$ cat src/rtl/mod_bram_loader.sv
// ---------------------------------------------------------------------------
// mod_bram_loader
//   Writer side of the double-buffered modulation memory. 16-bit words from
//   the CPU-side stream are split into two bytes and written one per cycle to
//   the byte-wide mod BRAM, always into the inactive segment. When the final
//   word has been written, the new length (CYCLE), the segment flip and the
//   checksum are committed together in one cycle, so the modulator never sees
//   a half-updated buffer.
//
// Build option:
//   MOD_BRAM_LOADER_CHECKSUM_EN  - when defined, an 8-bit running sum of the
//                                  written bytes is latched to CHECKSUM on
//                                  commit; otherwise CHECKSUM is tied to 0.
//
// Ports:
//   CLK       system clock (20.48 MHz domain)
//   RST_N     synchronous active-low reset
//   WR_VALID  input word valid
//   WR_READY  loader accepts a word this cycle
//   WR_DATA   [7:0] first byte, [15:8] second byte
//   WR_LAST   word is the last of the transfer
//   WR_ODD    with WR_LAST: only WR_DATA[7:0] is valid
//   MOD_WE    BRAM byte write enable
//   MOD_ADDR  {segment, byte address}
//   MOD_DIN   BRAM write byte
//   SEGMENT   active (readable) segment
//   CYCLE     committed length in bytes minus 1
//   DONE      one-cycle pulse at the end of a transfer
//   ERR       overflow in the last/current transfer
//   CHECKSUM  sum mod 256 of the committed bytes
// ---------------------------------------------------------------------------
module mod_bram_loader #(
    parameter int ADDR_WIDTH = 16
) (
    input  logic                  CLK,
    input  logic                  RST_N,
    input  logic                  WR_VALID,
    output logic                  WR_READY,
    input  logic [15:0]           WR_DATA,
    input  logic                  WR_LAST,
    input  logic                  WR_ODD,
    output logic                  MOD_WE,
    output logic [ADDR_WIDTH:0]   MOD_ADDR,
    output logic [7:0]            MOD_DIN,
    output logic                  SEGMENT,
    output logic [ADDR_WIDTH-1:0] CYCLE,
    output logic                  DONE,
    output logic                  ERR,
    output logic [7:0]            CHECKSUM
);

    localparam logic [ADDR_WIDTH:0]   CNT_ONE = 1;
    localparam logic [ADDR_WIDTH-1:0] CYC_ONE = 1;

    typedef enum logic [1:0] {
        IDLE   = 2'd0,
        LO     = 2'd1,
        HI     = 2'd2,
        COMMIT = 2'd3
    } state_t;

    state_t                state_q, state_n;
    logic [7:0]            hi_byte_q, hi_byte_n;
    logic                  last_q, last_n;
    logic                  odd_q, odd_n;
    logic                  in_xfer_q, in_xfer_n;
    logic [ADDR_WIDTH:0]   cnt_q, cnt_n, cnt_base;
    logic                  err_q, err_n, err_base;
    logic                  seg_q, seg_n;
    logic [ADDR_WIDTH-1:0] cycle_q, cycle_n;
    logic                  rdy_q, rdy_n;
    logic                  we_q, we_n;
    logic [7:0]            din_q, din_n;
    logic [ADDR_WIDTH:0]   addr_q, addr_n;
    logic                  done_q, done_n;

    logic                  accept;
    logic                  load;
    logic                  first;
    logic                  wr_byte;
    logic                  wr_fire;
    logic                  go_commit;
    logic                  commit_ok;
    logic [7:0]            byte_sel;

    // Every output is a register; the combinational block below computes
    // the value each output takes in the cycle after the state decision.
    always_comb begin
        state_n   = state_q;
        hi_byte_n = hi_byte_q;
        last_n    = last_q;
        odd_n     = odd_q;
        in_xfer_n = in_xfer_q;
        cnt_n     = cnt_q;
        err_n     = err_q;
        seg_n     = seg_q;
        cycle_n   = cycle_q;
        we_n      = 1'b0;
        din_n     = din_q;
        addr_n    = addr_q;
        done_n    = 1'b0;
        load      = 1'b0;
        wr_byte   = 1'b0;
        go_commit = 1'b0;
        byte_sel  = 8'h00;

        accept = WR_VALID & rdy_q;

        case (state_q)
            IDLE: begin
                if (accept) begin
                    load    = 1'b1;
                    state_n = LO;
                end
            end
            LO: begin
                if (last_q && odd_q) begin
                    go_commit = 1'b1;
                    state_n   = COMMIT;
                end else begin
                    wr_byte  = 1'b1;
                    byte_sel = hi_byte_q;
                    state_n  = HI;
                end
            end
            HI: begin
                if (last_q) begin
                    go_commit = 1'b1;
                    state_n   = COMMIT;
                end else if (accept) begin
                    load    = 1'b1;
                    state_n = LO;
                end else begin
                    state_n = IDLE;
                end
            end
            COMMIT: begin
                state_n = IDLE;
            end
            default: begin
                state_n = IDLE;
            end
        endcase

        // Accepting a word schedules its low byte for the very next cycle.
        if (load) begin
            hi_byte_n = WR_DATA[15:8];
            last_n    = WR_LAST;
            odd_n     = WR_ODD;
            in_xfer_n = 1'b1;
            wr_byte   = 1'b1;
            byte_sel  = WR_DATA[7:0];
        end

        // A word arriving outside a transfer starts a new one. IDLE can also
        // be reached mid-transfer when the source stalls, hence the flag.
        first    = load & ~in_xfer_q;
        cnt_base = first ? '0 : cnt_q;
        err_base = first ? 1'b0 : err_q;

        // The counter saturates at 2**ADDR_WIDTH; a byte arriving there is
        // the overflow and nothing further is written in this transfer.
        wr_fire = wr_byte & ~err_base & ~cnt_base[ADDR_WIDTH];
        cnt_n   = cnt_base;
        err_n   = err_base;
        if (wr_byte) begin
            if (wr_fire) begin
                we_n   = 1'b1;
                din_n  = byte_sel;
                addr_n = {~seg_q, cnt_base[ADDR_WIDTH-1:0]};
                cnt_n  = cnt_base + CNT_ONE;
            end else begin
                err_n = 1'b1;
            end
        end

        // Commit is visible together with DONE. A full segment leaves the
        // low counter bits at zero, so the wrap gives CYCLE = all ones.
        commit_ok = go_commit & ~err_q;
        if (go_commit) begin
            done_n    = 1'b1;
            in_xfer_n = 1'b0;
        end
        if (commit_ok) begin
            seg_n   = ~seg_q;
            cycle_n = cnt_q[ADDR_WIDTH-1:0] - CYC_ONE;
        end

        rdy_n = (state_n == IDLE) || ((state_n == HI) && !last_n);
    end

    always_ff @(posedge CLK) begin
        if (!RST_N) begin
            state_q   <= IDLE;
            last_q    <= 1'b0;
            odd_q     <= 1'b0;
            in_xfer_q <= 1'b0;
            cnt_q     <= '0;
            err_q     <= 1'b0;
            seg_q     <= 1'b0;
            cycle_q   <= '0;
            rdy_q     <= 1'b0;
            we_q      <= 1'b0;
            din_q     <= 8'h00;
            addr_q    <= '0;
            done_q    <= 1'b0;
        end else begin
            state_q   <= state_n;
            last_q    <= last_n;
            odd_q     <= odd_n;
            in_xfer_q <= in_xfer_n;
            cnt_q     <= cnt_n;
            err_q     <= err_n;
            seg_q     <= seg_n;
            cycle_q   <= cycle_n;
            rdy_q     <= rdy_n;
            we_q      <= we_n;
            din_q     <= din_n;
            addr_q    <= addr_n;
            done_q    <= done_n;
        end
    end

    // Second byte of the current word; only meaningful while a word is held.
    always_ff @(posedge CLK) begin
        hi_byte_q <= hi_byte_n;
    end

`ifdef MOD_BRAM_LOADER_CHECKSUM_EN
    logic [7:0] sum_q;
    logic [7:0] sum_base;
    logic [7:0] chk_q;

    assign sum_base = first ? 8'h00 : sum_q;

    // Write and commit never coincide, so sum_q is final when committed.
    always_ff @(posedge CLK) begin
        if (!RST_N) begin
            sum_q <= 8'h00;
            chk_q <= 8'h00;
        end else begin
            if (wr_fire) begin
                sum_q <= sum_base + byte_sel;
            end else begin
                sum_q <= sum_base;
            end
            if (commit_ok) begin
                chk_q <= sum_q;
            end
        end
    end

    assign CHECKSUM = chk_q;
`else
    assign CHECKSUM = 8'h00;
`endif

    assign WR_READY = rdy_q;
    assign MOD_WE   = we_q;
    assign MOD_ADDR = addr_q;
    assign MOD_DIN  = din_q;
    assign SEGMENT  = seg_q;
    assign CYCLE    = cycle_q;
    assign DONE     = done_q;
    assign ERR      = err_q;

endmodule

$ cat config.mk
export PLATFORM = asap7
export DESIGN_NAME = mod_bram_loader
export DESIGN_NICKNAME = d
export VERILOG_FILES = /design/src/rtl/mod_bram_loader.sv
export SDC_FILE = /design/constraint.sdc
export NUM_CORES = 1
export LEC_CHECK = 0
export CAP_MARGIN = 30
export CORE_ASPECT_RATIO = 1.1
export CORE_MARGIN = 0.5
export CORE_UTILIZATION = 39
export CORNER = WC
export CTS_CLUSTER_SIZE = 30
export DETAILED_ROUTE_END_ITERATION = 7
export DONT_BUFFER_PORTS = 1
export PLACE_DENSITY_LB_ADDON = 0.2
export SYNTH_ARGS = -nofsm -noshare
export SYNTH_HDL_FRONTEND = slang
export SYNTH_SLANG_ARGS = --single-unit
$ cat constraint.sdc
# times in ps, capacitances in fF
create_clock -name CLK -period 1230 [get_ports CLK]
set_input_delay 123 -clock CLK [delete_from_list [all_inputs] [get_ports CLK]]
set_output_delay 123 -clock CLK [all_outputs]
set_load 1 [all_outputs]
==> results.py, run 1 <==
metrics = {
    "timing": {
        "worst_pin_slew_ps": 241,
        "slew_viol_final": 0,
        "postLayoutSetupSlackWorst_ps": 662,
        "period_needed_ps": 568,
        "slew_headroom_pct": 24.6,
        "setup_viol": 0,
        "fin_setup_tns_ps": 0,
        "rsz0062_at_grt": "no",
        "finalCritPeriodShare_pct": 46.2,
        "max_freq_ghz": 1.76,
        "finalHoldViolations": 0,
        "clock-skew-final_ps": 7.32,
    },
    "setup_path": {
        "path_buf_inv": 0,
        "r2r_slack_ps": 662,
        "max_stage_delay_ps": 130,
        "worstReg2RegStart": "state_q[0]",
        "timing.rr.end": "cnt_q[6]",
        "crit_family": "compound AO/OA/AOI/OAI gates",
        "worstSetupStartpointType": "flop",
        "path_cells": "AND2x4 -> AOI22x1 -> NOR2x2 -> OA211x2 -> OA21x2",
        "critPathSlowestCell": "NOR2x2",
        "worstPathMaxFanout": 26,
        "reg2reg_depth": 5,
        "worst-setup-path-type": "flop to flop",
        "end_kind": "flop",
        "crit_required_ps": 1321,
        "cp.arrival_ps": 659,
    },
    "route": {
        "avgRoutedWirePerCell_um": 2.02,
        "drc": 0,
        "m3_length_um": 492,
        "vias": 3529,
        "drt-vias-per-instance": 6.84,
        "wl_m2_um": 424,
        "wl_m4_um": 87,
        "drt_wl_total_um": 1040,
        "drt_iter0_drc": 97,
        "ant_nets": 0,
        "drtPass1Iterations": 4,
    },
    "global_routing": {
        "grt_pass1_wl_um": 1640,
        "grt_pass1_vias": 3257,
        "gr-total-overflow": 0,
        "grt_usage_pct": 7.46,
        "grt_max_degree": 44,
    },
    "worst_hold_path": {
        "hold_path_class": "input port to flop",
        "hold_depth": 1,
        "holdPathEnd": "cnt_q[0]",
        "hold_path_startpoint": "RST_N",
    },
    "yosys": {
        "ys.flop_type": "DFFHQNx1",
        "syn_inst": 468,
        "syn_avg_cell_area_um2": 0.123,
        "synth_compound_area_share_pct": 21.9,
        "synthArstFlopShare_pct": 0,
        "synth_top_area_share_pct": 38.4,
        "synth_comb_area_leader": "compound AO/OA/AOI/OAI gates",
        "synth_fa_ha_area_share_pct": 0,
        "seq_area_frac_synth_pct": 38.4,
        "yosysTopAreaCell": "DFFHQNx1",
        "netlist_top_cells_area": "DFFHQNx1 38%, OA211x2 7.9%, BUFx2 6.8%, INVx1 5.7%, OR3x1 3.6%",
        "synthDistinctLibCells": 42,
        "synthSimpleGateAreaFrac_pct": 20.3,
        "synthesis.area_um2": 57.7,
        "synth-xor-area-share_pct": 3.92,
        "yosysWarnings": 1,
        "ys_seq_elements": 76,
    },
    "flow_run": {
        "cap_viol_max_count": 0,
    },
    "cells_and_area": {
        "diodes": 0,
        "final_cell_mix": "76 x DFFHQNx1, 75 x INVx1, 39 x OA211x2",
        "layout_commonest_cell": "DFFHQNx1",
        "syn_to_final_growth_pct": -0.885,
        "nNetsFinal": 439,
        "drive_gt1_share_pct": 28.0,
    },
    "cts": {
        "cts.htree.levels": 3,
        "cts_hold_buf": 0,
        "post_cts_resized": 0,
        "cts-root-buf": "BUFx4",
        "cts_buffers": 9,
        "cts_buffer_depth": 2,
        "cts_tree": "done",
        "cts.sinks": 76,
        "clock_latency_ps": 95,
        "clk_pin_slew_ps": 40,
        "post-cts-setup-buffer-count": 0,
    },
    "floorplan": {
        "core_um2": 146,
        "die_h_um": 13.8,
        "row_count": 47,
        "initial_core_util_pct": 39.5,
        "pin_count": 75,
        "die_x_um": 12.6,
        "die-area_um2": 173,
    },
    "pwr": {
        "power.density_nw_per_um2": 2230,
        "swShare_pct": 26.5,
        "power_frac_seq_pct": 51.3,
        "leakage_nw": 675,
        "total_power_uw": 128,
        "p_int_uw": 93.2,
        "pwr-share-clk_pct": 33.0,
        "ir_worst_vdd_mv": 0.662,
        "switching_power_uw": 33.8,
        "combPwrFrac_pct": 15.8,
    },
    "place": {
        "routabilityCongestion": 0.541,
        "post-dp-hpwl_um": 730,
        "dpl_worst_slack_ps": 669,
        "port_buffers": 0,
    },
    "outcome": {
        "status": "complete, no violations",
    },
}
==> power groups by stage <==
stage	logic [mW]	clock network, mW	registers [mW]
floorplan	0.0228	0	0.0671
global placement	0.0201	0	0.0679
detailed placement	0.0202	0	0.0678
CTS	0.0203	0.0426	0.0655
global route	0.0212	0.0447	0.0656
finish	0.0201	0.0421	0.0655
==> synthesized netlist by cell type (all sizes together) (6+ instances only) <==
| master | n |
|---|---|
| INV | 76 |
| OA21 | 16 |
| DFFHQN | 76 |
| NOR2 | 16 |
| OR2 | 6 |
| AND2 | 18 |
| XNOR2 | 13 |
| AO21 | 21 |
| OA211 | 39 |
| NAND2 | 20 |
| BUF | 69 |
| OR3 | 25 |
| AOI21 | 7 |
| AND3 | 21 |
| AO221 | 8 |
==> layer usage <==
metal	part of all wire, %	vias up	track usage, %
M7	0	-	0
M6	0	0	0
M5	3.6	0	2.42
M4	8.4	51	3.69
M3	47	172	14.3
M2	41	1897	16.1
M1	-	1409	-
==> registers in the layout (all words and copies together) (netlist names) <==
name / count
last_q: 1
WR_READY: 1
MOD_DIN: 8
MOD_WE: 1
CYCLE: 16
SEGMENT: 1
cnt_q: 17
DONE: 1
state_q: 2
MOD_ADDR: 17
in_xfer_q: 1
odd_q: 1
hi_byte_q: 8
ERR: 1
==> cell type report <==
| class | instances | area (um2) |
|---|---|---|
| tap | 94 | 2.74 |
| fill | 723 | 88.8 |
| sequential | 76 | 22.2 |
| clock buffer | 11 | 1.56 |
| multi-input combinational | 246 | 26.6 |
| tie | 8 | 0.350 |
| timing repair buffer | 1 | 0.0729 |
| inverter | 76 | 3.35 |
| clock inverter | 4 | 0.350 |
==> how the worst max path moves through the flow <==
stage | startpoint | endpoint | slack [ps] | cells after the start
global route | state_q[0] | cnt_q[6] | 637 | 5
finish | state_q[0] | cnt_q[6] | 662 | 5
floorplan | WR_VALID | cnt_q[12] | 804 | 7
global placement | state_q[0] | cnt_q[6] | 687 | 5
detailed placement | state_q[0] | cnt_q[6] | 669 | 5
CTS | state_q[0] | cnt_q[6] | 661 | 5
==> cell families after synthesis <==
group,Yosys count
AO/OA/AOI/OAI,108
flip-flops,76
other,1
XOR/XNOR,14
buffers and inverters,145
AND/OR/NAND/NOR,124
==> metrics by stage <==
step	instance area (um2)	cells	utilization, %	hold slack (ps)
after global routing	57.2	516	39.2	18.5
after floorplan	58.0	475	-	74.4
after detailed placement	55.2	501	37.8	77.3
after global placement	55.2	501	37.8	77.8
final	57.2	516	39.2	27.1
after CTS	57.2	516	39.2	23.7
(Power assumes the default switching activity.)
==> inputs of run 2 (changes only) <==
==> constraint.sdc (replaced) <==
# times in ps, capacitances in fF
create_clock -name CLK -period 550 [get_ports CLK]
set_input_delay 55 -clock CLK [delete_from_list [all_inputs] [get_ports CLK]]
set_output_delay 55 -clock CLK [all_outputs]
set_load 1 [all_outputs]
==> run 2 against run 1 <==
  * Sequential share of layout area fell by 1.6 points
  * Non-clock buffer count grew 27
  * Worst hold slack got worse by 16 ps
  * Sequential power increased by 120%
  * Combinational power rose to 2.5 times the previous value
  * Fmax grew 20%
  * Power grew 140%
  * Clock-buffer cell count grew 1
  * Clock power rose to 2.6 times the previous value
==> results.py, run 2 (synthesis gave the netlist of run 1 again) <==
metrics = {
    "cells_and_area": {
        "diodes": 0,
        "drive_gt1_share_pct": 32.4,
        "fillers": 689,
        "nNetsFinal": 466,
        "syn_to_final_growth_pct": 3.49,
        "layout_commonest_cell": "DFFHQNx1",
        "final_cell_mix": "76 x DFFHQNx1, 75 x INVx1, 39 x OA211x2",
        "multi_input_area_um2": 26.6,
        "seq_area_um2": 22.2,
        "final_core_utilization_pct": 40.9,
        "fin_area_um2": 59.7,
        "layout.cells.non_filler": 544,
    },
    "cts": {
        "cts.htree.levels": 3,
        "clock_latency_ps": 95,
        "cts-root-buf": "BUFx4",
        "cts_tree": "done",
        "cts.sinks": 76,
        "post-cts-setup-buffer-count": 0,
        "post_cts_resized": 0,
        "cts_hold_buf": 19,
        "cts_buffer_depth": 2,
        "clk_pin_slew_ps": 41,
        "cts_buffers": 9,
    },
    "pwr": {
        "ir_worst_vdd_mv": 1.64,
        "leakage_nw": 718,
        "total_power_uw": 306,
        "power.density_nw_per_um2": 5140,
    },
    "floorplan": {
        "die_h_um": 13.8,
        "row_count": 47,
        "pin_count": 75,
        "core_um2": 146,
        "initial_core_util_pct": 39.5,
        "die_x_um": 12.6,
        "die-area_um2": 173,
    },
    "timing": {
        "finalHoldViolations": 0,
        "period_needed_ps": 472,
        "slew_viol_final": 0,
        "max_freq_ghz": 2.12,
        "hold_ws_ps": 11.3,
        "fin_setup_tns_ps": 0,
        "slew_headroom_pct": 37.7,
        "setup_viol": 0,
        "clock-skew-final_ps": 6.91,
        "postLayoutSetupSlackWorst_ps": 77.7,
        "finalCritPeriodShare_pct": 85.9,
        "worst_pin_slew_ps": 199,
        "rsz0062_at_grt": "no",
    },
    "route": {
        "drc": 0,
        "drtPass1Iterations": 4,
        "ant_nets": 0,
        "drt-vias-per-instance": 6.58,
        "drt_wl_total_um": 1050,
        "drt_iter0_drc": 86,
        "avgRoutedWirePerCell_um": 1.92,
        "vias": 3577,
    },
    "setup_path": {
        "reg2reg_depth": 6,
        "r2r_slack_ps": 78,
        "crit_required_ps": 624,
        "end_kind": "flop",
        "crit_path_start": "state_q[0]",
        "cp-endpoint": "cnt_q[9]",
        "cp.arrival_ps": 546,
        "critPathSlowestCell": "DFFHQNx1",
        "worstReg2RegStart": "state_q[0]",
        "timing.rr.end": "cnt_q[9]",
        "worst-setup-path-type": "flop to flop",
        "path_buf_inv": 1,
        "max_stage_delay_ps": 117,
        "path_cells": "AND2x4 -> AOI22x1 -> BUFx2 -> OR3x1 -> OA211x2 -> OA21x2",
        "worstSetupStartpointType": "flop",
        "path_depth": 6,
        "worstPathMaxFanout": 17,
        "crit_family": "compound AO/OA/AOI/OAI gates",
    },
    "global_routing": {
        "gr-total-overflow": 0,
        "grt_pass1_vias": 3378,
        "grt_pass1_wl_um": 1680,
        "grt_usage_pct": 7.66,
        "grt_max_degree": 41,
    },
    "place": {
        "routabilityCongestion": 0.540,
        "dpl_worst_slack_ps": 85.4,
        "dp.cells": 508,
        "post-dp-hpwl_um": 735,
        "port_buffers": 0,
        "dpl_cell_area_um2": 55.8,
    },
    "flow_run": {
        "cap_viol_max_count": 0,
    },
    "outcome": {
        "status": "complete, no violations",
    },
    "worst_hold_path": {
        "hold_path_class": "input port to flop",
    },
}
run 2: changes by cell type in the layout (fill, tap and decap cells not counted):
cell,before,now
INVx3,3,2
INVx6,0,1
BUFx6f,0,1
BUFx24,1,2
BUFx2,1,27
run 2: worst min-delay path by stage:
stage	slack, ps	depth (start not counted)	endpoint	startpoint
4_1_cts	0.5	3	cnt_q[7]	RST_N
5_1_grt	5	3	hi_byte_q[7]	WR_DATA[15]
3_3_place_gp	64	1	CYCLE[2]	RST_N
3_5_place_dp	64	1	CYCLE[2]	RST_N
6_report	11	2	state_q[0]	WR_VALID
2_1_floorplan	68	1	hi_byte_q[3]	WR_DATA[11]
run 2: layout make-up:
class                      instances  area share, %
sequential                        76           37.1
tap                               94           4.59
timing repair buffer              28           3.54
clock inverter                     4          0.660
inverter                          76           5.62
multi-input combinational        246           44.5
clock buffer                      12           3.35
tie                                8          0.586
run 2: routing by layer:
layer  wire length (um)  GRT usage (%)  vias to the layer above
M1                    -              -                     1464
M2                  434           16.6                     1913
M3                  495           14.7                      145
M4                   72           3.21                       55
M5                   43           2.99                        0
M6                    0              0                        0
M7                    0              0                        -
run 2: report_power, final:
group	total (mW)	internal, mW	switching (mW)	leakage, nW
Combinational	0.0505	0.0248	0.0253	472
Clock	0.111	0.0611	0.0496	45.6
Sequential	0.145	0.141	0.00448	201
==> inputs of run 3 (changes only) <==
--- a/config.mk
+++ b/config.mk
@@ -6,7 +6,7 @@
 export NUM_CORES = 1
 export LEC_CHECK = 0
 export CAP_MARGIN = 30
-export CORE_ASPECT_RATIO = 1.1
+export CORE_ASPECT_RATIO = 2
 export CORE_MARGIN = 0.5
 export CORE_UTILIZATION = 39
 export CORNER = WC
==> run 3 against run 2 <==
  * Critical path depth unchanged
  * Setup slack got worse by 8.9 ps
  * First-iteration DRC count fell by 16%
  * Flip-flop and latch count unchanged
  * Final area is 1.0% higher
  * Fmax down 1.8%
  * Clock-buffer cell count is 1 higher
  * Worst hold slack got worse by 4.4 ps
  * Critical endpoint is now SEGMENT
  * Largest cell class unchanged
==> results.py, run 3 (synthesis gave the netlist of run 1 again) <==
metrics = {
    "outcome": {
        "status": "complete, no violations",
    },
    "place": {
        "dpl_worst_slack_ps": 75.4,
        "post-dp-hpwl_um": 818,
        "dp.cells": 539,
        "routabilityCongestion": 0.557,
        "port_buffers": 0,
        "dpl_cell_area_um2": 56.6,
    },
    "cts": {
        "cts_buffer_depth": 2,
        "cts-root-buf": "BUFx4",
        "clock_latency_ps": 93,
        "post-cts-setup-buffer-count": 0,
        "cts.htree.levels": 3,
        "cts.sinks": 76,
        "post_cts_resized": 0,
        "cts_buffers": 9,
        "clk_pin_slew_ps": 39,
        "cts_tree": "done",
        "cts_hold_buf": 19,
    },
    "route": {
        "m3_length_um": 615,
        "drc": 0,
        "drtPass1Iterations": 4,
        "wl_m4_um": 74,
        "ant_nets": 0,
        "wl_m2_um": 378,
        "avgRoutedWirePerCell_um": 1.92,
        "drt-vias-per-instance": 6.38,
        "vias": 3666,
        "drt_wl_total_um": 1100,
        "drt_iter0_drc": 72,
    },
    "floorplan": {
        "die_x_um": 9.60,
        "initial_core_util_pct": 39.7,
        "core_um2": 145,
        "die_h_um": 18.2,
        "pin_count": 75,
        "die-area_um2": 175,
        "row_count": 63,
    },
    "flow_run": {
        "cap_viol_max_count": 0,
    },
    "timing": {
        "period_needed_ps": 481,
        "slew_headroom_pct": 36.0,
        "slew_viol_final": 0,
        "fin_setup_tns_ps": 0,
        "postLayoutSetupSlackWorst_ps": 68.8,
        "hold_ws_ps": 6.86,
        "worst_pin_slew_ps": 205,
        "clock-skew-final_ps": 6.64,
        "rsz0062_at_grt": "no",
        "max_freq_ghz": 2.08,
        "finalCritPeriodShare_pct": 87.5,
        "finalHoldViolations": 0,
        "setup_viol": 0,
    },
    "setup_path": {
        "worst-setup-path-type": "flop to flop",
        "worstSetupStartpointType": "flop",
        "path_cells": "INVx1 -> OR3x1 -> AO21x1 -> BUFx2 -> XNOR2x2 -> AND2x2",
        "critPathSlowestCell": "DFFHQNx1",
        "worstPathMaxFanout": 13,
        "end_kind": "flop",
        "r2r_slack_ps": 69,
        "crit_required_ps": 622,
        "cp.arrival_ps": 553,
        "max_stage_delay_ps": 125,
    },
    "global_routing": {
        "grt_pass1_vias": 3458,
        "gr-total-overflow": 0,
        "grt_usage_pct": 7.97,
        "grt_pass1_wl_um": 1690,
        "grt_max_degree": 40,
    },
    "cells_and_area": {
        "syn_to_final_growth_pct": 4.55,
        "layout.cells.non_filler": 575,
        "drive_gt1_share_pct": 32.3,
        "nNetsFinal": 465,
        "layout_commonest_cell": "DFFHQNx1",
        "fin_area_um2": 60.3,
        "fillers": 751,
        "final_core_utilization_pct": 41.5,
        "final_cell_mix": "76 x DFFHQNx1, 75 x INVx1, 39 x OA211x2",
        "diodes": 0,
    },
    "pwr": {
        "total_power_uw": 300,
        "power.density_nw_per_um2": 4980,
        "leakage_nw": 710,
        "ir_worst_vdd_mv": 1.60,
    },
    "worst_hold_path": {
        "hold_path_class": "input port to flop",
    },
}
## run 3: changes by cell type in the layout (fill, tap and decap cells not counted)
cell    previous run  this run
INVx6              1         0
BUFx6f             1         0
INVx3              2         3
BUFx24             2         1
INVx5              2         1
BUFx10             1         3
## run 3: cell type report
cell class                      count  area [um2]  area share [%]
Multi-Input combinational cell    246        26.6            44.1
Sequential cell                    76        22.2            36.8
Tap cell                          126        3.67            6.09
Inverter                           76        3.35            5.56
Clock buffer                       13        1.97            3.26
Timing Repair Buffer               27        1.97            3.26
Tie cell                            8       0.350           0.580
Clock inverter                      3       0.248           0.411
## run 3: worst paths after layout
path	start	end	cells past startpoint
max	state_q[1]	SEGMENT	6
min	RST_N	cnt_q[7]	3
max reg2reg	state_q[1]	SEGMENT	6
min reg2reg	cnt_q[16]	cnt_q[16]	1
## run 3: critical path, delay by kind of cell (launching register included)
| family | cells | cell delay (ps) |
|---|---|---|
| AOI/OAI and AO/OA | 1 | 70 |
| buffers and inverters | 2 | 121 |
| xor gates and xnor gates | 1 | 55 |
| DFF | 1 | 125 |
| and+or+nand+nor | 2 | 87 |
## run 3: metal layers
layer	vias to the layer above	GRT usage [%]	part of all wire, %
M4	39	2.77	6.7
M5	0	2.64	3.3
M3	147	18.2	56
M6	0	0	0
M7	-	0	0
M2	2018	14.7	34
M1	1462	-	-
## run 3: where the power goes
part / internal (mW) / switching, mW
Clock: 0.0572 / 0.0468
Sequential: 0.141 / 0.00455
Combinational: 0.0247 / 0.0254
Total: 0.223 / 0.0768
